## config.mk

```make
export PLATFORM = asap7
export DESIGN_NAME = ex_stage
export DESIGN_NICKNAME = d
export VERILOG_FILES = /design/src/rtl/risc_pkg.sv /design/src/rtl/ex_alu.sv /design/src/rtl/ex_stage.sv
export SDC_FILE = /design/constraint.sdc
export NUM_CORES = 1
export LEC_CHECK = 0
export BUFFER_PORTS_ARGS = -buffer_cell BUFx2_ASAP7_75t_R
export CAP_MARGIN = 25
export CORE_ASPECT_RATIO = 0.8
export CORE_UTILIZATION = 40
export CORNER = BC
export CTS_BUF_LIST = BUFx16f_ASAP7_75t_R
export DETAILED_ROUTE_END_ITERATION = 10
export GPL_ROUTABILITY_DRIVEN = 0
export PLACE_DENSITY = 0.65
export SLEW_MARGIN = 25
export SYNTH_ARGS = -nofsm -noshare
export SYNTH_HDL_FRONTEND = slang
export SYNTH_SLANG_ARGS = --single-unit
```

## constraint.sdc

```tcl
# times in ps, capacitances in fF
create_clock -name clk -period 320 [get_ports clk]
set_input_delay 16 -clock clk [delete_from_list [all_inputs] [get_ports clk]]
set_output_delay 16 -clock clk [all_outputs]
set_load 2 [all_outputs]
```

## src/rtl/risc_pkg.sv

```systemverilog
// Shared constants for the IITB-RISC execute stage.
//   DW / RW            : datapath and register-index widths
//   ALU_*              : 3-bit ALU operation codes
//   JMP_*              : 2-bit control-transfer codes
//   op_is_add/op_is_nand : classify ops by which flags they may write
package risc_pkg;

    localparam int DW = 16;
    localparam int RW = 3;

    localparam logic [2:0] ALU_ADD  = 3'b000;
    localparam logic [2:0] ALU_ADC  = 3'b001;
    localparam logic [2:0] ALU_ADZ  = 3'b010;
    localparam logic [2:0] ALU_NDU  = 3'b011;
    localparam logic [2:0] ALU_NDC  = 3'b100;
    localparam logic [2:0] ALU_NDZ  = 3'b101;
    localparam logic [2:0] ALU_SUB  = 3'b110;
    localparam logic [2:0] ALU_PASS = 3'b111;

    localparam logic [1:0] JMP_NONE = 2'b00;
    localparam logic [1:0] JMP_BEQ  = 2'b01;
    localparam logic [1:0] JMP_JAL  = 2'b10;
    localparam logic [1:0] JMP_JLR  = 2'b11;

    function automatic logic op_is_add(input logic [2:0] op);
        return (op == ALU_ADD) || (op == ALU_ADC) || (op == ALU_ADZ);
    endfunction

    function automatic logic op_is_nand(input logic [2:0] op);
        return (op == ALU_NDU) || (op == ALU_NDC) || (op == ALU_NDZ);
    endfunction

endpackage

```

## src/rtl/ex_alu.sv

```systemverilog
// Combinational ALU for the execute stage.
// Ports:
//   op, src0, src1   : operation code and operands
//   carry, zero      : current architectural flags (for conditional ops)
//   result           : ALU result
//   carry_new/zero_new : flag values the op would produce (current value if the op keeps it)
//   cond_ok          : 0 when a conditional op's flag condition is not met (squash)
//   eq               : src0 == src1, used for BEQ
module ex_alu #(
    parameter int DW = 16
) (
    input  logic [2:0]    op,
    input  logic [DW-1:0] src0,
    input  logic [DW-1:0] src1,
    input  logic          carry,
    input  logic          zero,
    output logic [DW-1:0] result,
    output logic          carry_new,
    output logic          zero_new,
    output logic          cond_ok,
    output logic          eq
);
    import risc_pkg::*;

    logic [DW:0]   sum;
    logic [DW-1:0] nand_res;
    logic [DW-1:0] diff;

    assign sum      = {1'b0, src0} + {1'b0, src1};
    assign nand_res = ~(src0 & src1);
    assign diff     = src0 - src1;
    assign eq       = (src0 == src1);

    always_comb begin
        result    = src1;
        carry_new = carry;
        zero_new  = zero;
        cond_ok   = 1'b1;
        case (op)
            ALU_ADD, ALU_ADC, ALU_ADZ: begin
                result    = sum[DW-1:0];
                carry_new = sum[DW];
                zero_new  = (sum[DW-1:0] == '0);
            end
            ALU_NDU, ALU_NDC, ALU_NDZ: begin
                result   = nand_res;
                zero_new = (nand_res == '0);
            end
            ALU_SUB:  result = diff;
            default:  result = src1;
        endcase
        case (op)
            ALU_ADC, ALU_NDC: cond_ok = carry;
            ALU_ADZ, ALU_NDZ: cond_ok = zero;
            default:          cond_ok = 1'b1;
        endcase
    end

endmodule

```

## src/rtl/ex_stage.sv

```systemverilog
// Execute stage fused with the EX/MEM pipeline register. Owns the carry/zero
// flags, resolves BEQ/JAL/JLR into a one-cycle redirect/flush, and tracks halt.
// State updates on the falling clock edge; reset is synchronous, active-high.
// Optional feature: define EX_BYPASS_EN to drive byp_* with a copy of the
// EX/MEM destination/result for RR-stage forwarding; otherwise byp_* are 0.
// Ports:
//   in_*         : RR/EX pipeline-register contents
//   stall_ex     : MEM busy, hold everything
//   out_*        : EX/MEM pipeline-register contents, flags, redirect, halt
//   byp_*        : forwarding tap
module ex_stage #(
    parameter int DW = 16,
    parameter int RW = 3
) (
    input  logic          clk,
    input  logic          reset,
    input  logic          in_valid,
    input  logic [DW-1:0] in_pc,
    input  logic          in_lhi,
    input  logic [DW-1:0] in_m_addr,
    input  logic [DW-1:0] in_src0,
    input  logic [DW-1:0] in_src1,
    input  logic [DW-1:0] in_data_in,
    input  logic [RW-1:0] in_rdest,
    input  logic [2:0]    in_alu_op,
    input  logic          in_mem_ans,
    input  logic          in_w_mem,
    input  logic          in_w_reg,
    input  logic [1:0]    in_jump,
    input  logic          in_stop,
    input  logic          stall_ex,
    output logic          out_valid,
    output logic [DW-1:0] out_result,
    output logic [DW-1:0] out_data_in,
    output logic [DW-1:0] out_pc,
    output logic [RW-1:0] out_rdest,
    output logic          out_mem_ans,
    output logic          out_w_mem,
    output logic          out_w_reg,
    output logic          out_carry,
    output logic          out_zero,
    output logic          out_redirect,
    output logic [DW-1:0] out_target,
    output logic          out_flush,
    output logic          out_halted,
    output logic          byp_valid,
    output logic [RW-1:0] byp_rdest,
    output logic [DW-1:0] byp_data
);
    import risc_pkg::*;

    logic [DW-1:0] alu_result;
    logic          alu_carry_new;
    logic          alu_zero_new;
    logic          alu_cond_ok;
    logic          alu_eq;

    // Set on a taken transfer; the next unstalled edge discards whatever
    // arrives, since upstream is flushed in the same cycle. Survives stalls.
    logic          kill_pending;

    logic          live;
    logic          is_jump;
    logic          squash;
    logic          taken;
    logic          flag_wr;
    logic          carry_wr;
    logic          zero_wr;
    logic [DW-1:0] result_next;
    logic [DW-1:0] target_next;

    ex_alu #(.DW(DW)) u_alu (
        .op        (in_alu_op),
        .src0      (in_src0),
        .src1      (in_src1),
        .carry     (out_carry),
        .zero      (out_zero),
        .result    (alu_result),
        .carry_new (alu_carry_new),
        .zero_new  (alu_zero_new),
        .cond_ok   (alu_cond_ok),
        .eq        (alu_eq)
    );

    always_comb begin
        live    = in_valid & ~out_halted & ~kill_pending;
        is_jump = (in_jump != JMP_NONE);
        // Flag conditions only gate ordinary ALU instructions.
        squash  = ~alu_cond_ok & ~in_lhi & ~is_jump;
        // A halting instruction never redirects, even if malformed as a jump.
        taken   = ~in_stop & (((in_jump == JMP_BEQ) & alu_eq) |
                              (in_jump == JMP_JAL) | (in_jump == JMP_JLR));
        // Only register-writing ALU ops move the flags; LW keeps carry.
        flag_wr  = in_w_reg & ~squash & ~in_stop & ~in_lhi & ~is_jump;
        carry_wr = flag_wr & op_is_add(in_alu_op) & ~in_mem_ans;
        zero_wr  = flag_wr & (op_is_add(in_alu_op) | op_is_nand(in_alu_op));

        result_next = alu_result;
        if (in_lhi)
            result_next = {in_src1[8:0], {(DW-9){1'b0}}};
        else if ((in_jump == JMP_JAL) || (in_jump == JMP_JLR))
            result_next = in_pc + {{(DW-1){1'b0}}, 1'b1};

        target_next = (in_jump == JMP_JLR) ? in_src1 : in_m_addr;
    end

    always_ff @(negedge clk) begin
        if (reset) begin
            out_valid    <= 1'b0;
            out_result   <= '0;
            out_data_in  <= '0;
            out_pc       <= '0;
            out_rdest    <= '0;
            out_mem_ans  <= 1'b0;
            out_w_mem    <= 1'b0;
            out_w_reg    <= 1'b0;
            out_carry    <= 1'b0;
            out_zero     <= 1'b0;
            out_redirect <= 1'b0;
            out_target   <= '0;
            out_halted   <= 1'b0;
            kill_pending <= 1'b0;
        end else if (stall_ex) begin
            out_redirect <= 1'b0;
        end else begin
            out_redirect <= 1'b0;
            kill_pending <= 1'b0;
            if (!live) begin
                out_valid <= 1'b0;
                out_w_reg <= 1'b0;
                out_w_mem <= 1'b0;
            end else begin
                out_valid   <= 1'b1;
                out_result  <= result_next;
                out_data_in <= in_data_in;
                out_pc      <= in_pc;
                out_rdest   <= in_rdest;
                out_mem_ans <= in_mem_ans;
                out_w_mem   <= in_w_mem;
                out_w_reg   <= in_w_reg & ~squash & ~in_stop;
                if (in_stop)
                    out_halted <= 1'b1;
                if (taken) begin
                    out_redirect <= 1'b1;
                    out_target   <= target_next;
                    kill_pending <= 1'b1;
                end
                if (carry_wr)
                    out_carry <= alu_carry_new;
                if (zero_wr)
                    out_zero <= alu_zero_new;
            end
        end
    end

    assign out_flush = out_redirect;

`ifdef EX_BYPASS_EN
    assign byp_valid = out_valid & out_w_reg;
    assign byp_rdest = out_rdest;
    assign byp_data  = out_result;
`else
    assign byp_valid = 1'b0;
    assign byp_rdest = '0;
    assign byp_data  = '0;
`endif

endmodule
```

## asap7_excerpts/config.mk

```make
# Some lines of asap7/config.mk
# A value set with ?= is a default, which the design's own settings replace.
export DONT_USE_CELLS          = *x1p*_ASAP7* *xp*_ASAP7*
export DONT_USE_CELLS          += SDF* ICG*
export IO_PLACER_H             ?= M4
export IO_PLACER_V             ?= M5
export PLACE_DENSITY ?= 0.60
export MIN_ROUTING_LAYER       ?= M2
export MIN_CLK_ROUTING_LAYER   ?= M4
export MAX_ROUTING_LAYER       ?= M7
```

## asap7_excerpts/tech.lef

```lef
# Some lines of asap7/lef/asap7_tech_1x_201209.lef
LAYER M1
  TYPE ROUTING ;
  DIRECTION VERTICAL ;
  PITCH 0.036 ;
  WIDTH 0.018 ;
END M1
LAYER M2
  TYPE ROUTING ;
  DIRECTION HORIZONTAL ;
  WIDTH 0.018 ;
  PITCH 0.045 0.036 ;
END M2
LAYER M3
  TYPE ROUTING ;
  DIRECTION VERTICAL ;
  PITCH 0.036 ;
  WIDTH 0.018 ;
END M3
LAYER M4
  TYPE ROUTING ;
  DIRECTION HORIZONTAL ;
  PITCH 0.048 ;
  WIDTH 0.024 ;
END M4
LAYER M5
  TYPE ROUTING ;
  DIRECTION VERTICAL ;
  PITCH 0.048 ;
  WIDTH 0.024 ;
END M5
LAYER M6
  TYPE ROUTING ;
  DIRECTION HORIZONTAL ;
  PITCH 0.064 ;
  WIDTH 0.032 ;
END M6
LAYER M7
  TYPE ROUTING ;
  DIRECTION VERTICAL ;
  PITCH 0.064 ;
  WIDTH 0.032 ;
  TYPE ROUTING ;
  DIRECTION VERTICAL ;
END M7
# Some lines of asap7/lef/asap7sc7p5t_28_R_1x_220121a.lef
SITE asap7sc7p5t
  CLASS CORE ;
  SIZE 0.054 BY 0.270 ;
END asap7sc7p5t
```

## asap7_excerpts/setRC.tcl

```tcl
# Some lines of asap7/setRC.tcl
# kohm/um and fF/um, for estimates until the routed wires are extracted.
set_layer_rc -layer M2 -resistance 4.62311E-02 -capacitance 1.84542E-01
set_layer_rc -layer M3 -resistance 3.63251E-02 -capacitance 1.53955E-01
set_layer_rc -layer M4 -resistance 2.03083E-02 -capacitance 1.89434E-01
set_layer_rc -layer M5 -resistance 1.93005E-02 -capacitance 1.71593E-01
set_layer_rc -layer M6 -resistance 1.18619E-02 -capacitance 1.76146E-01
set_layer_rc -layer M7 -resistance 1.25311E-02 -capacitance 1.47030E-01
set_wire_rc -signal -resistance 3.23151E-02 -capacitance 1.73323E-01
set_wire_rc -clock -resistance 5.13971E-02 -capacitance 1.44549E-01
```

## asap7_excerpts/cells.lib

```liberty
/* Excerpt of the cell library that the flow read, with its values unchanged. Cells: for some kinds
   of gate, the type with the most instances after synthesis (run 1). Units and nominal conditions,
   the same in each file, are given once. Everything else is left out. */
/* asap7/lib/NLDM/asap7sc7p5t_AO_RVT_FF_nldm_211120.lib.gz */
library (asap7sc7p5t_AO_RVT_FF_nldm_211120) {
  delay_model : table_lookup;
  capacitive_load_unit (1,ff);
  leakage_power_unit : "1pW";
  time_unit : "1ps";
  voltage_unit : "1V";
  nom_temperature : 0;
  nom_voltage : 0.77;
  operating_conditions (PVT_0P77V_0C) {
    process : 1;
    temperature : 0;
    voltage : 0.77;
  }
  cell (AO21x1_ASAP7_75t_R) {
    area : 0.08748;
    leakage_power () {
      value : 82.0151;
    }
    pin (Y) {
      direction : output;
      function : "(A1 * A2) + (B)";
      max_capacitance : 46.08;
    }
    pin (A1) {
      direction : input;
      capacitance : 0.620008;
    }
    pin (A2) {
      direction : input;
      capacitance : 0.634173;
    }
    pin (B) {
      direction : input;
      capacitance : 0.634463;
    }
  }
}
/* asap7/lib/NLDM/asap7sc7p5t_INVBUF_RVT_FF_nldm_220122.lib.gz */
library (asap7sc7p5t_INVBUF_RVT_FF_nldm_211120) {
  cell (BUFx2_ASAP7_75t_R) {
    area : 0.0729;
    leakage_power () {
      value : 86.9786;
    }
    pin (Y) {
      direction : output;
      function : "A";
      max_capacitance : 92.16;
    }
    pin (A) {
      direction : input;
      capacitance : 0.577042;
    }
  }
  cell (INVx1_ASAP7_75t_R) {
    area : 0.04374;
    leakage_power () {
      value : 32.6162;
    }
    pin (Y) {
      direction : output;
      function : "!A";
      max_capacitance : 46.08;
    }
    pin (A) {
      direction : input;
      capacitance : 0.683716;
    }
  }
}
/* asap7/lib/NLDM/asap7sc7p5t_OA_RVT_FF_nldm_211120.lib.gz */
library (asap7sc7p5t_OA_RVT_FF_nldm_211120) {
  cell (OA211x2_ASAP7_75t_R) {
    area : 0.11664;
    leakage_power () {
      value : 109.87;
    }
    pin (Y) {
      direction : output;
      function : "(A1 * B * C) + (A2 * B * C)";
      max_capacitance : 92.16;
    }
    pin (A1) {
      direction : input;
      capacitance : 0.541166;
    }
    pin (A2) {
      direction : input;
      capacitance : 0.570419;
    }
    pin (B) {
      direction : input;
      capacitance : 0.437017;
    }
    pin (C) {
      direction : input;
      capacitance : 0.447261;
    }
  }
}
/* asap7/lib/NLDM/asap7sc7p5t_SEQ_RVT_FF_nldm_220123.lib */
library (asap7sc7p5t_SEQ_RVT_FF_nldm_220123) {
  cell (DFFLQNx1_ASAP7_75t_R) {
    area : 0.2916;
    leakage_power () {
      value : 150.698;
    }
    pin (QN) {
      direction : output;
      function : "IQN";
      max_capacitance : 46.08;
    }
    pin (CLK) {
      direction : input;
      capacitance : 0.522936;
    }
    pin (D) {
      direction : input;
      capacitance : 0.620617;
    }
    ff (IQN,IQNN) {
      clocked_on : "!CLK";
      next_state : "!D";
    }
  }
}
```

Word level (Yosys, flattened, before mapping):

Index checks and enable logic that the tools add are counted.

* $add $sub $neg: 3
* equality and inequality tests: 10
* multiplexer cells: 11
* bitwise operators: 27
* reductions and logical operators: 20

Operator list (number)
* $mux W16: 3
* $pmux W16 S3: 1
* $logic_not A16 Y1: 2
* $add A16 B16 Y17: 1
* $add A16 B1 Y16 const B: 1
* $and A16 B16 Y16: 1
* $eq A16 B16 Y1: 1
* $not A16 Y16: 1
* $sub A16 B16 Y16: 1
* $and A1 B1 Y1: 13
* $eq A3 B3 Y1 const B: 3
* $not A1 Y1: 9
* $reduce_and A4 Y1: 2
* $eq A3 B2 Y1 const B: 2
* $reduce_and A3 Y1: 2
* $reduce_or A2 Y1: 3
* $reduce_or A3 Y1: 2
* $logic_or A1 B1 Y1: 5
* $mux W1: 5
* $eq A2 B2 Y1 const B: 2
* $pmux W1 S2: 2
* $reduce_bool A2 Y1: 2
* $eq A3 B1 Y1 const B: 1
* $logic_not A3 Y1: 1
* 3 further kinds: 5

* flip-flop bits (word level): 76
* input bits: 97
* logic and storage cells: 85

Depth between registers and ports, before layout:

Gate-level depths: netlist (run 1).

* depth after elaboration: 14
* depth in mapped cells: 13

Cells and area by module:

Synthesis (run 1) repeated with hierarchy kept, for this count alone.

* cell total of the unflattened synthesis: 849
* area, all modules: 96.913 um^2

Modules (own cells, without submodules)
* ex_stage: instances 1, cells an instance 487, area an instance 58.028 um^2, seq. area each 22.162 um^2
* ex_alu: instances 1, cells an instance 362, area an instance 38.885 um^2, seq. area each 0.000 um^2

Use of the excerpt's cells after synthesis (run 1):

Cells by type
* INVx1: number 116, area of all instances 5.074 um^2
* DFFLQNx1: number 76, area of all instances 22.162 um^2
* OA211x2: number 70, area of all instances 8.165 um^2
* BUFx2: number 62, area of all instances 4.520 um^2
* AO21x1: number 57, area of all instances 4.986 um^2
* other types (44): number 453, area of all instances 51.672 um^2
* all cells: number 834, area of all instances 96.578 um^2

==> metrics.csv, run 1 <==
stage,metric,value,unit
finish,final_nets,1268,
floorplanning,chip_width,19.37,um
logic_synthesis,postSynth.topFlopCell,DFFLQNx1,
clocking,clock_sink_count,76,
logic_synthesis,yosys.area_share.adder,3.955,%
floorplanning,die_height,15.90,um
logic_synthesis,synthDominantCellAreaShare,22.95,%
drt,number_of_nets_with_antenna_violations_after_detailed_routing,0,
clocking,cts_buffer_depth,2,
place,placement.io_buffers,172,
clocking,cts_made_buffers,9,
critical_path,critical_path_cell_by_cell,BUFx12f -> AND2x4 -> FAx1 -> INVx1 -> MAJx2 -> OA211x2 -> AOI211x1 -> XNOR2x2 -> AO222x2 -> AO21x1 -> AO21x1 -> OA211x2,
global_routing,grt_first_pass_wirelength,4237,um
pwr,power_density,10690,nW/um^2
flow_run,max_cap_violations,0,
critical_path,setup.worst_path.class,in2reg,
clocking,cts_tree,built,
floorplanning,die-area,308.0,um^2
timing,hold_viol,0,
logic_synthesis,synth-warning-count,1,
critical_path,cp-start-kind,input pin,
timing,setup_slack,-53.92,ps
critical_path,critical_path_maximum_fanout,4,
logic_synthesis,ys_seq_area_share,22.95,%
logic_synthesis,dominant_combinational_cell_family_by_area_after_synthesis,compound AO/OA/AOI/OAI gates,
logic_synthesis,post_synth_main_area_contributors,"DFFLQNx1 (23%), OA211x2 (8.5%), XNOR2x2 (6.0%)",
clocking,clockRootBuffer,BUFx16f,
drt,remaining_drc_errors,0,
floorplanning,rows,51,
pwr,power.switching_fraction,30.40,%
outcome,status,"finished, violations left",
drt,routed_wirelength,2848,um
logic_synthesis,synth_area_per_cell,0.1158,um^2
critical_path,critical-path-top-delay-family,compound AO/OA/AOI/OAI gates,
timing,timing.setup.tns,-1260,ps
pwr,sequentialPowerShare,27.5,%
critical_path,r2r_slack,126,ps
critical_path,critical_path_buf_inv_count,2,
drt,drt_iter0_drc,198,
timing,finalSetupViolCount,33,
timing,finalMaxSlewViolations,0,
pwr,vdd.ir_drop.worst,0.005684,V
clocking,cts.htree.levels,3,
clocking,number_of_hold_buffers_added_after_cts,0,
logic_synthesis,synth.lib_cells_used.distinct,49,
floorplanning,num_io_pins,193,
global_routing,grt_usage,11.13,%
outcome,violations,setup timing,
clocking,cts.clk_slew.worst_paths,9,ps
timing,clock_skew_after_layout,2.945,ps
pwr,share_comb_of_total_power,38.5,%
global_routing,gr-total-overflow,0,
timing,worst-slew-pin-transition,60.68,ps
finish,antenna_cells_inserted,0,
pwr,clockPowerShare,34.0,%
drt,vias,8859,
drt,vias_cell,6.943,
global_routing,largest_net_degree_at_the_start_of_global_routing,41,
place,placedCellCount,1239,
critical_path,crit_path_max_incr_delay,28,ps
finish,fin_cells,1276,
critical_path,data_arrival_time_of_the_critical_path,243,ps
logic_synthesis,synth_simple_gate_area_share,23.31,%
logic_synthesis,synth_area_leader_cell,DFFLQNx1,
critical_path,timing.critical_path.to_type,flop,
logic_synthesis,synth.cell_area,96.58,um^2
timing,worst_rel_slew_slack,81.04,%
global_routing,grt_pass1_vias,8123,
logic_synthesis,synth_xor_area_share,9.164,%
finish,ratio_of_cells_with_drive_above_1_in_the_final_layout,60.31,%
timing,rsz_0062_raised_after_global_routing,true,
critical_path,critical-path-slowest-cell,XNOR2x2,
critical_path,cp_data_required_time,189,ps
drt,first_pass_iters,4,
floorplanning,initial_core_util,40.46,%
logic_synthesis,asyncSetResetFlopFracSynth,0,%
pwr,switching_power,432.4,uW
floorplanning,core_area,238.7,um^2
place,place.detailed.hpwl,2325,um
logic_synthesis,syn_inst,834,
drt,wire_per_inst,2.232,um
logic_synthesis,synth_seq_cells,76,
logic_synthesis,synth_most_common_cell,INVx1,
logic_synthesis,synth-compound-area-share,28.38,%
pwr,power_internal,989.6,uW
logic_synthesis,yosys-top-cells-count,"INVx1 (116), DFFLQNx1 (76), OA211x2 (70)",
clocking,clock_latency,40,ps
finish,fillers,1327,
finish,synthToLayoutAreaGrowth,37.70,%
pwr,power_leakage,0.09398,uW
pwr,total_power,1422,uW
min_path,timing.hold.worst.class,reg2reg,
==> worst paths after layout <==
check,from,endpoint,cells past startpoint
worst min-delay path,out_result[13]$_SDFFE_NP0P_,out_result[13]$_SDFFE_NP0P_,2
worst max-delay path,in_src0[0],out_result[8]$_SDFFE_NP0P_,12
worst min register to register,out_result[13]$_SDFFE_NP0P_,out_result[13]$_SDFFE_NP0P_,2
worst max register to register,out_halted$_SDFFE_NP0P_,out_carry$_SDFFE_NP0P_,6
==> timing repair <==
action | CTS | global route
endpoints found under the setup margin | 33 | 34
hold endpoints to repair | 0 | 0
setup buffers | 13 | 8
pin swaps | 63 | 34
resized for setup | 53 | 5
cloned | 4 | 0
==> per-layer routing <==
metal	up-vias	track usage [%]	wire length, um
M1	3484	-	-
M2	4618	27.58	1117
M7	-	0	0
M5	0	2.799	109
M6	0	0	0
M3	638	19.97	1213
M4	119	4.187	408
==> per-stage QoR <==
stage          utilization, %  worst slack, ps  area (um^2)  hold WS [ps]
2_1_floorplan               -           -96.75        99.51         43.71
3_3_place_gp            52.26           -100.5        124.7         50.04
3_5_place_dp            52.26           -101.2        124.7         51.06
4_1_cts                 55.41           -57.35        132.3         51.10
5_1_grt                 55.71           -61.14        133.0         53.02
6_report                55.71           -53.92        133.0         51.55
==> cells by family after synthesis <==
logic type,after synthesis
xor+xnor,55
fa+ha+maj,28
compound gates,234
other cells,1
buf+inv,197
simple gates,243
flops,76
==> power by group through the flow <==
stage	Sequential, uW	Clock (uW)	Combinational, uW
after floorplan	399	0	359
after global placement	400	0	517
after detailed placement	400	0	519
after CTS	392	486	542
after global routing	392	499	567
final	391	483	547
==> placed cells by master, fill, tap and decap left out, types with 6 or more instances in the layout <==
cell type | netlist | routed
OR3x1 | 22 | 21
TIELOx1 | 1 | 20
BUFx16f | 0 | 10
AND3x1 | 36 | 36
XOR2x2 | 17 | 17
BUFx6f | 5 | 29
BUFx3 | 11 | 187
OAI21x1 | 14 | 14
AOI211x1 | 6 | 6
BUFx2 | 62 | 161
XNOR2x2 | 36 | 36
OA211x2 | 70 | 70
AOI21x1 | 7 | 7
BUFx12f | 1 | 7
MAJx2 | 26 | 26
OA22x2 | 6 | 6
NAND2x1 | 41 | 39
AO32x1 | 9 | 9
OA21x2 | 33 | 33
NOR2x1 | 25 | 24
AO221x1 | 13 | 13
AND2x4 | 1 | 6
AND4x1 | 10 | 8
OR2x2 | 45 | 45
AND5x1 | 6 | 6
AO21x1 | 57 | 55
DFFLQNx1 | 76 | 76
AND2x2 | 43 | 38
INVx1 | 116 | 113
==> cell type report <==
| cell class | instances | area [um^2] | area share (%) |
|---|---|---|---|
| clock inverters | 6 | 0.8311 | 0.6249 |
| multi-input cells | 560 | 63.38 | 47.66 |
| well taps | 102 | 2.974 | 2.237 |
| inverters | 116 | 5.161 | 3.881 |
| clock buffers | 10 | 3.208 | 2.412 |
| tie cells | 20 | 0.8748 | 0.6578 |
| flip-flops and latches | 76 | 22.16 | 16.66 |
| repair buffers | 386 | 34.39 | 25.86 |
==> worst register-to-register path: stages (launching register included) <==
cell	delay [ps]
DFFLQNx1	38
INVx1	12
OR4x1	36
OR3x1	26
OR3x1	25
OR3x1	25
OA211x2	23
No activity file was read; power rests on OpenSTA's default activity.
==> inputs of run 2 (changes only) <==
- SYNTH_HIERARCHICAL: default -> 1
- SYNTH_MINIMUM_KEEP_SIZE: default -> 0
==> run 2 against run 1 <==
  * The flow still finishes with violations (setup timing)
  * Sequential power hardly changed
  * Die area rose by 0.31%
  * Global-route usage fell by 0.34 points
  * Clock power about the same
  * Synthesized cell count rose by 1.8%
  * Sequential cell count is the same
  * Design area shrank 0.91%
  * Critical path depth grew 6
  * Register-to-register slack got worse by 36 ps
  * Largest cell class unchanged
==> metrics.csv, run 2 <==
stage,metric,value,unit
outcome,status,"finished, violations left",
pwr,power.switching_fraction,29.40,%
logic_synthesis,synth_area_per_cell,0.1141,um^2
logic_synthesis,postSynth.topFlopCell,DFFLQNx1,
drt,remaining_drc_errors,0,
floorplanning,die_height,15.92,um
drt,drt_iter0_drc,204,
clocking,clockRootBuffer,BUFx16f,
global_routing,gr-total-overflow,0,
logic_synthesis,synth_area_leader_cell,DFFLQNx1,
finish,mostFrequentLayoutCells,"BUFx2 (159), BUFx3 (145), INVx1 (116)",
clocking,cts.clk_slew.worst_paths,10,ps
logic_synthesis,synth_most_common_cell,INVx1,
floorplanning,initial_core_util,40.60,%
logic_synthesis,synth_seq_cells,76,
timing,setup_slack,-199.9,ps
place,place_ws,-246.1,ps
finish,antenna_cells_inserted,0,
logic_synthesis,synth.cell_area,96.91,um^2
drt,vias,8878,
timing,rsz_0062_raised_after_global_routing,true,
clocking,cts_tree,built,
pwr,power_density,10890,nW/um^2
place,placement.io_buffers,172,
critical_path,data_arrival_time_of_the_critical_path,387,ps
clocking,number_of_hold_buffers_added_after_cts,0,
place,place.detailed.hpwl,2241,um
global_routing,grt_pass1_vias,7957,
global_routing,grt_usage,10.78,%
logic_synthesis,synth.lib_cells_used.distinct,48,
critical_path,critical_path_maximum_fanout,2,
timing,clock_skew_after_layout,8.184,ps
floorplanning,num_io_pins,193,
logic_synthesis,synth_xor_area_share,10.15,%
timing,finalMaxSlewViolations,0,
place,place_area,121.0,um^2
drt,first_pass_iters,4,
finish,layout.cells.most_common,BUFx2,
drt,wire_per_inst,2.222,um
drt,routed_wirelength,2800,um
pwr,clockPowerShare,33.9,%
pwr,power_internal,1013,uW
logic_synthesis,yosys-top-cells-count,"INVx1 (125), OA211x2 (84), DFFLQNx1 (76)",
timing,hold_viol,0,
global_routing,grt_first_pass_wirelength,4188,um
finish,synthToLayoutAreaGrowth,35.97,%
critical_path,cp-start-kind,input pin,
min_path,timing.hold.worst.class,reg2reg,
pwr,switching_power,421.7,uW
global_routing,largest_net_degree_at_the_start_of_global_routing,39,
finish,final_nets,1254,
finish,finish.instance_area,131.8,um^2
timing,worst-slew-pin-transition,82.32,ps
logic_synthesis,synth-warning-count,33,
critical_path,timing.critical_path.to_type,flop,
logic_synthesis,synth_simple_gate_area_share,23.82,%
pwr,total_power,1435,uW
logic_synthesis,ys_seq_area_share,22.87,%
clocking,cts.htree.levels,3,
finish,fillers,1332,
critical_path,setup.worst_path.class,in2reg,
floorplanning,die-area,308.9,um^2
floorplanning,chip_width,19.40,um
clocking,cts_made_buffers,9,
floorplanning,rows,51,
clocking,clock_latency,45,ps
pwr,power_leakage,0.09308,uW
timing,worst_rel_slew_slack,74.28,%
drt,vias_cell,7.046,
timing,finalSetupViolCount,35,
floorplanning,core_area,238.7,um^2
logic_synthesis,synthDominantCellAreaShare,22.87,%
flow_run,max_cap_violations,0,
logic_synthesis,dominant_combinational_cell_family_by_area_after_synthesis,compound AO/OA/AOI/OAI gates,
critical_path,cp_data_required_time,188,ps
finish,ratio_of_cells_with_drive_above_1_in_the_final_layout,56.91,%
clocking,cts_buffer_depth,2,
pwr,vdd.ir_drop.worst,0.004192,V
outcome,violations,setup timing,
drt,number_of_nets_with_antenna_violations_after_detailed_routing,0,
pwr,sequentialPowerShare,27.5,%
logic_synthesis,synth-compound-area-share,26.00,%
logic_synthesis,yosys.area_share.adder,4.288,%
pwr,share_comb_of_total_power,38.7,%
logic_synthesis,post_synth_main_area_contributors,"DFFLQNx1 (23%), OA211x2 (10%), AO21x1 (6.1%)",
logic_synthesis,asyncSetResetFlopFracSynth,0,%
logic_synthesis,syn_inst,849,
clocking,clock_sink_count,76,
==> run 2: power by group through the flow <==
stage | sequential (uW) | clock (uW) | combinational (uW)
5_1_grt | 395 | 500 | 574
3_5_place_dp | 402 | 0 | 512
3_3_place_gp | 402 | 0 | 510
4_1_cts | 395 | 488 | 549
2_1_floorplan | 401 | 0 | 369
6_report | 394 | 486 | 555
==> run 2: path summary, 6_finish.rpt <==
path	end	cells past startpoint	startpoint	slack, ps
worst min-delay path	out_data_in[10]$_SDFFE_NP0P_	2	out_data_in[10]$_SDFFE_NP0P_	54
worst max-delay path	out_result[14]$_SDFFE_NP0P_	18	in_src1[0]	-200
worst min register to register	out_data_in[10]$_SDFFE_NP0P_	2	out_data_in[10]$_SDFFE_NP0P_	54
worst max register to register	out_zero$_SDFFE_NP0P_	9	out_zero$_SDFFE_NP0P_	90
==> run 2: layer usage <==
layer	GRT usage, %	vias to the layer above	wire length, um
M4	2.781	116	322
M7	0	-	0
M6	0	0	0
M1	-	3453	-
M2	28.47	4669	1198
M5	2.486	0	115
M3	18.78	640	1162
==> run 2: critical path, cell delays in order <==
cell and delay, ps:
BUFx6f 10, AND2x4 15, FAx1 19, INVx1 12, MAJx2 22, OA211x2 24, OR3x1 21, OA211x2 27
MAJx2 19, MAJx2 19, INVx2 7, FAx1 41, OR3x1 25, AO32x1 20, OR3x1 19, OA211x2 25
AO21x1 16, OA211x2 26
==> run 2: through the flow <==
step / util, % / TNS, ps / std cells / hold slack (ps)
2_1_floorplan: - / -3019 / 868 / 52.00
3_3_place_gp: 50.68 / -4549 / 1216 / 53.04
3_5_place_dp: 50.68 / -4573 / 1216 / 53.70
4_1_cts: 54.90 / -2462 / 1256 / 54.30
5_1_grt: 55.21 / -2770 / 1260 / 55.56
6_report: 55.21 / -2607 / 1260 / 54.19
==> run 2: final cells by class <==
class,count,area (um^2),share of cell area [%]
tie cells,20,0.8748,0.6639
multi-input cells,564,63.22,47.98
inverters,126,5.745,4.359
clock buffers,11,3.528,2.678
flip-flops and latches,76,22.16,16.82
clock inverters,4,0.5103,0.3873
repair buffers,357,32.76,24.86
well taps,102,2.974,2.257
==> run 2: timing repair <==
item                                    4_1_cts  5_1_grt
setup buffers                                23        6
resized for setup                           100       17
gates cloned                                  2        2
pin swaps                                    47       20
endpoints found under the setup margin       35       35
==> run 2: kinds of logic (layout without fill, tap and decap cells) <==
family                   Yosys count  in the layout
AND/OR/NAND/NOR                  248            248
AO/OA/AOI/OAI                    225            225
buffers and inverters            208            498
flip-flops                        76             76
XOR/XNOR                          61             61
adder cells (fa/ha/maj)           30             30
other                              1             20
==> inputs of run 3 (changes only) <==
- PLACE_DENSITY: 0.65 -> 0.68
==> run 3 against run 2 <==
  * The flow still finishes with violations (setup timing)
  * Via count increased by 1.3%
  * Design area down 0.37%
  * Total power is 1.4% lower
  * Clock power shrank 4.5%
  * Final cell count is 0.71% higher
  * Critical path type unchanged
  * Largest cell class unchanged
  * Hold slack got worse by 0.069 ps
  * Combinational power is essentially flat
  * Sequential cell count did not move
==> metrics.csv, run 3 (synthesis results as in run 2) <==
stage,metric,value,unit
outcome,status,"finished, violations left",
outcome,violations,setup timing,
finish,finish.instance_area,131.3,um^2
floorplanning,die-area,308.9,um^2
floorplanning,rows,51,
timing,clock_skew_after_layout,2.298,ps
clocking,clock_latency,38,ps
clocking,cts.htree.levels,3,
finish,area_of_the_multi_input_gates,63.22,um^2
finish,synthToLayoutAreaGrowth,35.48,%
drt,wire_per_inst,2.203,um
pwr,power_leakage,0.09227,uW
global_routing,grt_first_pass_wirelength,4175,um
place,placedCellCount,1221,
drt,routed_wirelength,2795,um
drt,vias,8989,
drt,remaining_drc_errors,0,
timing,rsz_0062_raised_after_global_routing,true,
place,place_area,121.2,um^2
timing,worst-slew-pin-transition,85.37,ps
min_path,timing.hold.worst.class,reg2reg,
finish,fin_cells,1269,
place,place.detailed.hpwl,2227,um
finish,mostFrequentLayoutCells,"BUFx2 (160), BUFx3 (158), INVx1 (119)",
finish,ratio_of_cells_with_drive_above_1_in_the_final_layout,56.98,%
drt,vias_cell,7.084,
floorplanning,chip_width,19.40,um
timing,worst_rel_slew_slack,73.32,%
critical_path,cp-start-kind,input pin,
finish,final_nets,1262,
critical_path,timing.critical_path.to_type,flop,
floorplanning,num_io_pins,193,
floorplanning,core_area,238.7,um^2
place,placement.io_buffers,172,
clocking,cts_made_buffers,9,
floorplanning,die_height,15.92,um
timing,finalMaxSlewViolations,0,
finish,sequential_cell_area,22.16,um^2
clocking,cts_buffer_depth,2,
clocking,clock_sink_count,76,
pwr,vdd.ir_drop.worst,0.004616,V
drt,first_pass_iters,4,
timing,finalSetupViolCount,36,
clocking,clockRootBuffer,BUFx16f,
clocking,number_of_hold_buffers_added_after_cts,0,
clocking,cts.clk_slew.worst_paths,8,ps
critical_path,cp_data_required_time,187,ps
critical_path,data_arrival_time_of_the_critical_path,394,ps
critical_path,worstSetupStartpoint,in_src1[0],
floorplanning,initial_core_util,40.60,%
pwr,power_density,10770,nW/um^2
drt,number_of_nets_with_antenna_violations_after_detailed_routing,0,
timing,hold_viol,0,
timing,setup_slack,-207.9,ps
global_routing,largest_net_degree_at_the_start_of_global_routing,42,
critical_path,rr_startpoint,out_zero$_SDFFE_NP0P_,
place,place_ws,-247.3,ps
critical_path,setup.worst_path.class,in2reg,
critical_path,critical_path_maximum_fanout,2,
drt,drt_iter0_drc,223,
finish,fillers,1291,
global_routing,grt_usage,10.73,%
flow_run,max_cap_violations,0,
finish,layout.cells.most_common,BUFx2,
clocking,cts_tree,built,
global_routing,grt_pass1_vias,7862,
global_routing,gr-total-overflow,0,
min_path,timing.hold.worst.start,out_data_in[8]$_SDFFE_NP0P_,
finish,antenna_cells_inserted,0,
run 3: cell count changes in the layout (fill, tap and decap cells not counted), moves of 2 or more:
cell	before	now
BUFx12f	9	4
BUFx3	145	158
BUFx4f	10	4
BUFx6f	34	39
INVx1	116	119
INVx2	8	6
run 3: report_power, final:
part           internal [uW]  switching (uW)  total [uW]
logic                    312             245         556
registers                384            9.65         394
clock network            292             171         464
total                    988             426        1410
run 3: final cells by class:
cell class / count / share of cell area [%]
clock buffers: 10 / 2.443
flip-flops and latches: 76 / 16.88
multi-input cells: 564 / 48.15
tie cells: 20 / 0.6663
repair buffers: 365 / 24.90
well taps: 102 / 2.265
inverters: 126 / 4.353
clock inverters: 6 / 0.3443
run 3: critical path, stage by stage:
cell     delay (ps)
BUFx6f           10
AND2x4           14
FAx1             20
INVx1            12
MAJx2            22
OA211x2          25
OR3x1            21
OA211x2          28
MAJx2            21
MAJx2            19
INVx2             7
FAx1             45
OR3x1            26
AO32x1           21
OR3x1            19
OA211x2          25
AO21x1           15
OA211x2          26
run 3: per-stage QoR:
step | setup TNS (ps) | utilization (%) | power (uW) | hold slack (ps)
after floorplan | -3019 | - | 770.2 | 52.00
after global placement | -4633 | 50.79 | 915.3 | 53.75
after detailed placement | -4659 | 50.79 | 916.2 | 54.01
after CTS | -2520 | 54.31 | 1405 | 54.33
after global routing | -2808 | 55.01 | 1449 | 55.66
final | -2665 | 55.01 | 1414 | 54.12
run 3: metal layers:
layer  vias up  global-route usage, %  share of wire, %  routed length, um
M5           2                  3.233               5.3                149
M6           0                      0                 0                  0
M2        4749                  27.83                41               1158
M3         642                  18.23                41               1144
M4         127                  3.230                12                342
M7           -                      0                 0                  0
M1        3469                      -                 -                  -
run 3: what timing repair did:
action	in CTS	in global routing
endpoints found under the setup margin	36	37
pin swaps	42	17
resized for setup	88	14
setup buffers	33	15
gates cloned	2	0
run 3: path summary, 6_finish.rpt:
kind,end,slack [ps],depth (start not counted)
worst max-delay path,out_result[14]$_SDFFE_NP0P_,-208,18
worst min-delay path,out_data_in[8]$_SDFFE_NP0P_,54,2
worst max register to register,out_zero$_SDFFE_NP0P_,88,9
worst min register to register,out_data_in[8]$_SDFFE_NP0P_,54,2
